### config.mk
export PLATFORM = ihp-sg13g2
export DESIGN_NAME = matrix_mult_sequencer
export DESIGN_NICKNAME = d
export VERILOG_FILES = /design/src/rtl/matrix_pkg.sv /design/src/rtl/matrix_mult_sequencer_mac.sv /design/src/rtl/matrix_mult_sequencer.sv
export SDC_FILE = /design/constraint.sdc
export NUM_CORES = 2
export LEC_CHECK = 0
export ABC_AREA = 1
export BUFFER_PORTS_ARGS = -buffer_cell sg13g2_buf_2
export CAP_MARGIN = 15
export CORE_MARGIN = 20
export CORE_UTILIZATION = 50
export DETAILED_ROUTE_END_ITERATION = 16
export PLACE_DENSITY = 0.66
export SLEW_MARGIN = 10
export SYNTH_ARGS = -nofsm -noshare
export SYNTH_HDL_FRONTEND = slang
export SYNTH_SLANG_ARGS = --single-unit
export TNS_END_PERCENT = 20
### constraint.sdc
create_clock -name clk -period 9.9 [get_ports clk]
set_input_delay 1.98 -clock clk [delete_from_list [all_inputs] [get_ports clk]]
set_output_delay 1.98 -clock clk [all_outputs]
set_load 0.01 [all_outputs]
### src/rtl/matrix_pkg.sv
// Shared types and constants for the complex 2x2 matrix-multiply sequencer.
// Q1.35 signed fixed point, 37-bit words, 40-bit accumulators.
package matrix_pkg;

  localparam int WIDTH  = 37;
  localparam int FRAC   = 35;
  localparam int NBYTES = 5;
  localparam int ACCW   = WIDTH + 3;
  localparam int SHW    = 8 * (NBYTES - 1);

  typedef logic signed [WIDTH-1:0] word_t;
  typedef logic signed [ACCW-1:0]  acc_t;

  typedef struct packed {
    word_t re;
    word_t im;
  } cplx_t;

  typedef cplx_t [1:0][1:0] mtx2_t;

  typedef enum logic [2:0] {
    IDLE,
    LOAD_A,
    LOAD_B,
    COMPUTE,
    SEND
  } state_t;

  localparam word_t Q_ONE = 37'sh0800000000;
  localparam word_t Q_MAX = 37'sh0FFFFFFFFF;
  localparam word_t Q_MIN = 37'sh1000000000;

  localparam acc_t ACC_MAX = 40'sh0FFFFFFFFF;
  localparam acc_t ACC_MIN = 40'shF000000000;

  localparam logic [2:0] LAST_BYTE = 3'(NBYTES - 1);

  function automatic word_t sat(input acc_t v);
    word_t r;
    if (v > ACC_MAX)
      r = Q_MAX;
    else if (v < ACC_MIN)
      r = Q_MIN;
    else
      r = v[WIDTH-1:0];
    return r;
  endfunction

endpackage

### src/rtl/matrix_mult_sequencer_mac.sv
// Single shared signed multiplier with re/im accumulators.
// Outputs show the saturated value the accumulators will hold after this cycle.
module fixed_mac
  import matrix_pkg::*;
(
  input  logic  clk,
  input  logic  reset,
  input  logic  en,
  input  logic  clr,
  input  logic  sub,
  input  logic  sel_im,
  input  word_t a,
  input  word_t b,
  output word_t sat_re,
  output word_t sat_im
);

  logic signed [2*WIDTH-1:0] prod;
  acc_t term;
  acc_t acc_re;
  acc_t acc_im;
  acc_t nx_re;
  acc_t nx_im;
  acc_t sum;

  assign prod = a * b;

  // floor shift: keep the top bits and sign-extend into the accumulator
  assign term = {
    {(ACCW - (2*WIDTH - FRAC)){prod[2*WIDTH-1]}},
    prod[2*WIDTH-1:FRAC]
  };

  always_comb begin
    sum   = sel_im ? acc_im : acc_re;
    sum   = sub ? sum - term : sum + term;
    nx_re = acc_re;
    nx_im = acc_im;
    if (en && !sel_im)
      nx_re = sum;
    if (en && sel_im)
      nx_im = sum;
  end

  always_ff @(posedge clk) begin
    if (!reset || clr) begin
      acc_re <= '0;
      acc_im <= '0;
    end else begin
      acc_re <= nx_re;
      acc_im <= nx_im;
    end
  end

  assign sat_re = sat(nx_re);
  assign sat_im = sat(nx_im);

endmodule

### src/rtl/matrix_mult_sequencer.sv
// Loads two complex 2x2 matrices from UART bytes, multiplies them
// through one shared MAC and streams the product back out.
module matrix_mult_sequencer
  import matrix_pkg::*;
(
  input  logic       clk,
  input  logic       reset,
  input  logic       start,
  input  logic [7:0] received_byte,
  input  logic       received_ready,
  output logic [7:0] transmit_byte,
  output logic       transmit_ready,
  input  logic       transmit_available,
  output logic       busy,
  output logic       done
);

  state_t state;
  state_t state_nx;

  logic [2:0]     byte_cnt;
  logic [2:0]     word_idx;
  logic [4:0]     cyc;
  logic [SHW-1:0] shreg;

  mtx2_t a_m;
  mtx2_t b_m;
  mtx2_t c_m;

  logic  strobe_ld;
  logic  word_done;
  logic  last_word;
  logic  consume;
  logic  last_byte;
  word_t new_word;

  logic  mac_en;
  logic  mac_clr;
  logic  mac_sub;
  logic  mac_im;
  logic  c_wr;
  cplx_t ae;
  cplx_t be;
  word_t mul_a;
  word_t mul_b;
  word_t sat_re;
  word_t sat_im;

  cplx_t              tx_c;
  word_t              tx_w;
  logic [8*NBYTES-1:0] tx_ext;

  assign strobe_ld = received_ready &&
                     (state == LOAD_A || state == LOAD_B);
  assign word_done = strobe_ld && byte_cnt == LAST_BYTE;
  assign last_word = word_done && word_idx == 3'd7;
  assign consume   = transmit_ready && transmit_available;
  assign last_byte = consume && byte_cnt == LAST_BYTE &&
                     word_idx == 3'd7;

  // bits above WIDTH-1 in the final byte are dropped here
  assign new_word = {
    received_byte[WIDTH-SHW-1:0],
    shreg
  };

  always_ff @(posedge clk) begin
    if (!reset)
      state <= IDLE;
    else
      state <= state_nx;
  end

  always_comb begin
    state_nx       = state;
    busy           = 1'b1;
    transmit_ready = 1'b0;
    transmit_byte  = 8'h00;
    unique case (state)
      IDLE: begin
        busy = 1'b0;
        if (start)
          state_nx = LOAD_A;
      end
      LOAD_A:
        if (last_word)
          state_nx = LOAD_B;
      LOAD_B:
        if (last_word)
          state_nx = COMPUTE;
      COMPUTE:
        if (cyc == 5'd31)
          state_nx = SEND;
      SEND: begin
        transmit_ready = 1'b1;
        transmit_byte  = tx_ext[{byte_cnt, 3'b000} +: 8];
        if (last_byte)
          state_nx = IDLE;
      end
      default:
        state_nx = IDLE;
    endcase
  end

  always_ff @(posedge clk) begin
    if (!reset) begin
      byte_cnt <= '0;
      word_idx <= '0;
      cyc      <= '0;
      shreg    <= '0;
      done     <= 1'b0;
    end else begin
      done <= last_byte;
      if (strobe_ld)
        shreg <= {received_byte, shreg[SHW-1:8]};
      if (state != state_nx) begin
        byte_cnt <= '0;
        word_idx <= '0;
        cyc      <= '0;
      end else begin
        if (state == COMPUTE)
          cyc <= cyc + 5'd1;
        if (strobe_ld || consume) begin
          if (byte_cnt == LAST_BYTE) begin
            byte_cnt <= '0;
            word_idx <= word_idx + 3'd1;
          end else begin
            byte_cnt <= byte_cnt + 3'd1;
          end
        end
      end
    end
  end

  always_ff @(posedge clk) begin
    if (reset && word_done) begin
      if (state == LOAD_A) begin
        if (word_idx[0])
          a_m[word_idx[2]][word_idx[1]].im <= new_word;
        else
          a_m[word_idx[2]][word_idx[1]].re <= new_word;
      end else begin
        if (word_idx[0])
          b_m[word_idx[2]][word_idx[1]].im <= new_word;
        else
          b_m[word_idx[2]][word_idx[1]].re <= new_word;
      end
    end
    if (reset && c_wr)
      c_m[cyc[4]][cyc[3]] <= {sat_re, sat_im};
  end

  // cyc = {i, j, k, product}; product order re+, re-, im+, im+
  always_comb begin
    ae      = a_m[cyc[4]][cyc[2]];
    be      = b_m[cyc[2]][cyc[3]];
    mul_a   = cyc[0] ? ae.im : ae.re;
    mul_b   = (cyc[0] ^ cyc[1]) ? be.im : be.re;
    mac_sub = cyc[1:0] == 2'd1;
    mac_im  = cyc[1];
    mac_en  = state == COMPUTE;
    c_wr    = mac_en && cyc[2:0] == 3'd7;
    mac_clr = !mac_en || c_wr;
  end

  fixed_mac u_mac (
    .clk    (clk),
    .reset  (reset),
    .en     (mac_en),
    .clr    (mac_clr),
    .sub    (mac_sub),
    .sel_im (mac_im),
    .a      (mul_a),
    .b      (mul_b),
    .sat_re (sat_re),
    .sat_im (sat_im)
  );

  always_comb begin
    tx_c   = c_m[word_idx[2]][word_idx[1]];
    tx_w   = word_idx[0] ? tx_c.im : tx_c.re;
    tx_ext = {{(8*NBYTES-WIDTH){tx_w[WIDTH-1]}}, tx_w};
  end

endmodule

==> flow_summary.json <==
{
  "status": "complete, but fails checks",
  "violations": "fanout limit",
  "row_count": 165,
  "io_buffers": 23,
  "ioPinCount": 24,
  "finalHoldViolCount": 0,
  "first_iter_violations": 5240,
  "fin_skew_ns": 0.0329,
  "vias": 110828,
  "seq_area_mm2": 0.0497,
  "clk_latency_ns": 0.43,
  "layout-drive-gt1-share": 0.0734,
  "grt_pass1_vias": 106704,
  "synth-main-ff-cell": "dfrbpq_1",
  "most-common-layout-cells": "buf_1, nand2_1, xor2_1",
  "setup_viol": 0,
  "cpMostUsedCell": "nand2_2",
  "leakage_nw": 10800,
  "use_metal3": 0.231,
  "rsz0062_at_grt": "true",
  "crit_path_top_delay_cell": "dfrbpq_1",
  "switchingPower_mw": 1.45,
  "syn_to_final_growth_pct": 19.8,
  "wl_um": 481000,
  "drv_fanout": 1,
  "post-route-period-util": 0.964,
  "yosys-top-cells-area": "dfrbpq_1, xor2_1, nand2_1",
  "post-route-drc-count": 0,
  "first_pass_iters": 7,
  "finalCoreUtilization": 0.602,
  "max_clock_freq_mhz": 105,
  "yosys_warnings": 1,
  "root_buffer": "buf_16",
  "max_slew_margin": 0.647,
  "synth_largest_area_cell": "dfrbpq_1",
  "die_w_um": 666,
  "ant_nets": 0,
  "track_usage": 0.134,
  "wirelength_metal2_um": 237000,
  "synth_top_area_share": 0.253,
  "synth.cell_area_mm2": 0.196,
  "cts_tree": "built",
  "slew_violations": 0,
  "die-area_mm2": 0.444,
  "worstMarginPinSlew_ns": 0.886,
  "multiInputGateArea_mm2": 0.131,
  "power.density_mw_per_mm2": 40.9,
  "place_congestion": 0.489,
  "fillers": 22353,
  "ys_seq_elements": 1015,
  "nets": 20240,
  "wire_per_inst_um": 23.8,
  "antenna_found_initial": 1,
  "critical-path-max-stage-delay_ns": 0.28,
  "worstSetupPathType": "reg -> reg",
  "wl_metal4_um": 22200,
  "cts-htree-levels": 5,
  "yosysUniqueCellTypes": 39,
  "cts_made_buffers": 176,
  "grtUsagemetal2": 0.308,
  "ctsHoldBuffers": 0,
  "clkPwrFrac": 0.406,
  "clock_path_buffers": 4,
  "comb_power_share": 0.018,
  "grt_pass1_wl_um": 722000,
  "layout_commonest_cell": "buf_1",
  "grt_max_degree": 17,
  "hold_class": "reg -> reg",
  "start_util": 0.503,
  "wl_metal3_um": 222000,
  "critPathArrivalTime_ns": 9.83,
  "peakVddDrop_uv": 3490,
  "core-area_mm2": 0.390,
  "critPathMaxFanout": 8,
  "ys_seq_area_frac": 0.253,
  "grt_busiest_layer": "Metal2",
  "cp.required_ns": 10.19,
  "p_int_mw": 8.17,
  "vias_per_cell": 5.48,
  "cp-end-kind": "flip-flop",
  "placed_cell_area_mm2": 0.222,
  "dp_hpwl_um": 401000,
  "avgSynthCellArea_um2": 12.2,
  "grt_use_metal4": 0.00308,
  "die_height_um": 666,
  "tns_ns": 0,
  "antenna_cells": 0,
  "pwr-share-seq": 0.575,
  "syn_inst": 16028,
  "postLayoutCellArea_mm2": 0.235,
  "taps": 0,
  "hold_slack_ns": 0.283,
  "gr-total-overflow": 0,
  "final.min_clock_period_ns": 9.54,
  "cts.sinks": 1015,
  "drv_cap": 0,
  "critPathLaunchType": "flip-flop",
  "clk_pin_slew_worst_paths_ns": 0.03,
  "switching_share": 0.150
}
## through the flow
stage               std cells  power [mW]  worst slack, ns
floorplan               17042        5.69             1.78
global placement        19730        5.74          -0.0508
detailed placement      19730        5.74           -0.189
CTS                     19923        9.61          0.00589
global route            20227        9.79           -0.511
finish                  20227        9.62            0.356
## Yosys cell counts (13+ instances only)
cell type	instances
a21o_1	497
a21oi_1	1072
a21oi_2	55
a221oi_1	15
a22oi_1	134
and2_1	504
buf_1	602
buf_16	27
buf_2	155
buf_4	90
buf_8	115
dfrbpq_1	1015
inv_1	858
inv_2	27
inv_4	13
mux2_1	34
nand2_1	2737
nand2_2	231
nand2b_1	826
nand3_1	706
nand3b_1	26
nand4_1	14
nor2_1	1550
nor2_2	36
nor2b_1	670
nor2b_2	135
nor3_1	22
o21ai_1	1034
or2_1	15
xnor2_1	1011
xor2_1	1772
## path summary, 6_finish.rpt
kind / from / endpoint / slack [ns] / depth (start not counted)
worst min register to register: b_m[62]$_DFFE_PP_ / b_m[62]$_DFFE_PP_ / 0.28 / 2
worst min-delay path: b_m[62]$_DFFE_PP_ / b_m[62]$_DFFE_PP_ / 0.28 / 2
worst max register to register: cyc[1]$_SDFFE_PP0P_ / c_m[61]$_DFFE_PP_ / 0.36 / 82
worst max-delay path: cyc[1]$_SDFFE_PP0P_ / c_m[61]$_DFFE_PP_ / 0.36 / 82
## metal layers
metal	share of wire	vias up
Metal3	0.46	2802
Metal4	0.046	38
Metal1	-	58750
Metal2	0.49	49238
Metal5	0.0013	-
## cell families after synthesis
kind of cell / after synthesis / synth area share
DFF: 1015 / 0.253
buffers and inverters: 1897 / 0.0826
AOI/OAI and AO/OA: 2807 / 0.142
xor gates and xnor gates: 2783 / 0.206
other: 1 / 0.0000370
muxes: 34 / 0.00314
and+or+nand+nor: 7491 / 0.313
## layout make-up
type                            count  share of cell area
Clock inverter                      1           0.0000232
Timing Repair Buffer             3999               0.142
Tie cell                         1015              0.0313
Multi-Input combinational cell  13115               0.558
Sequential cell                  1015               0.212
Clock buffer                      177              0.0342
Inverter                          905              0.0222
## critical path, delay by kind of cell, from the launching register on
family / cells / cell delay [ns]
buf+inv: 15 / 1.28
compound gates: 4 / 0.54
simple gates: 45 / 4.07
flops: 1 / 0.28
xor+xnor: 18 / 3.25
## timing repair
action,4_1_cts,5_1_grt
endpoints found under the setup margin,288,323
pin swaps,9,404
setup buffers,15,304
gates resized for setup,17,594
cloned,0,0
## power by group through the flow
| stage | clock network [mW] | logic (mW) | registers [mW] |
|---|---|---|---|
| floorplan | 0 | 0.121 | 5.57 |
| global placement | 0 | 0.166 | 5.58 |
| detailed placement | 0 | 0.167 | 5.58 |
| CTS | 3.91 | 0.168 | 5.53 |
| global route | 4.06 | 0.201 | 5.53 |
| finish | 3.91 | 0.177 | 5.53 |
## flip-flops by register name, indices dropped and copies added, names as in the netlist, 3 cells and up
register and flops:
c_m 296, b_m 296, a_m 296, word_idx 3, shreg 32, u_mac.acc_re 40
u_mac.acc_im 40, state 3, byte_cnt 3, cyc 5
No activity file was read; power rests on OpenSTA's default activity.
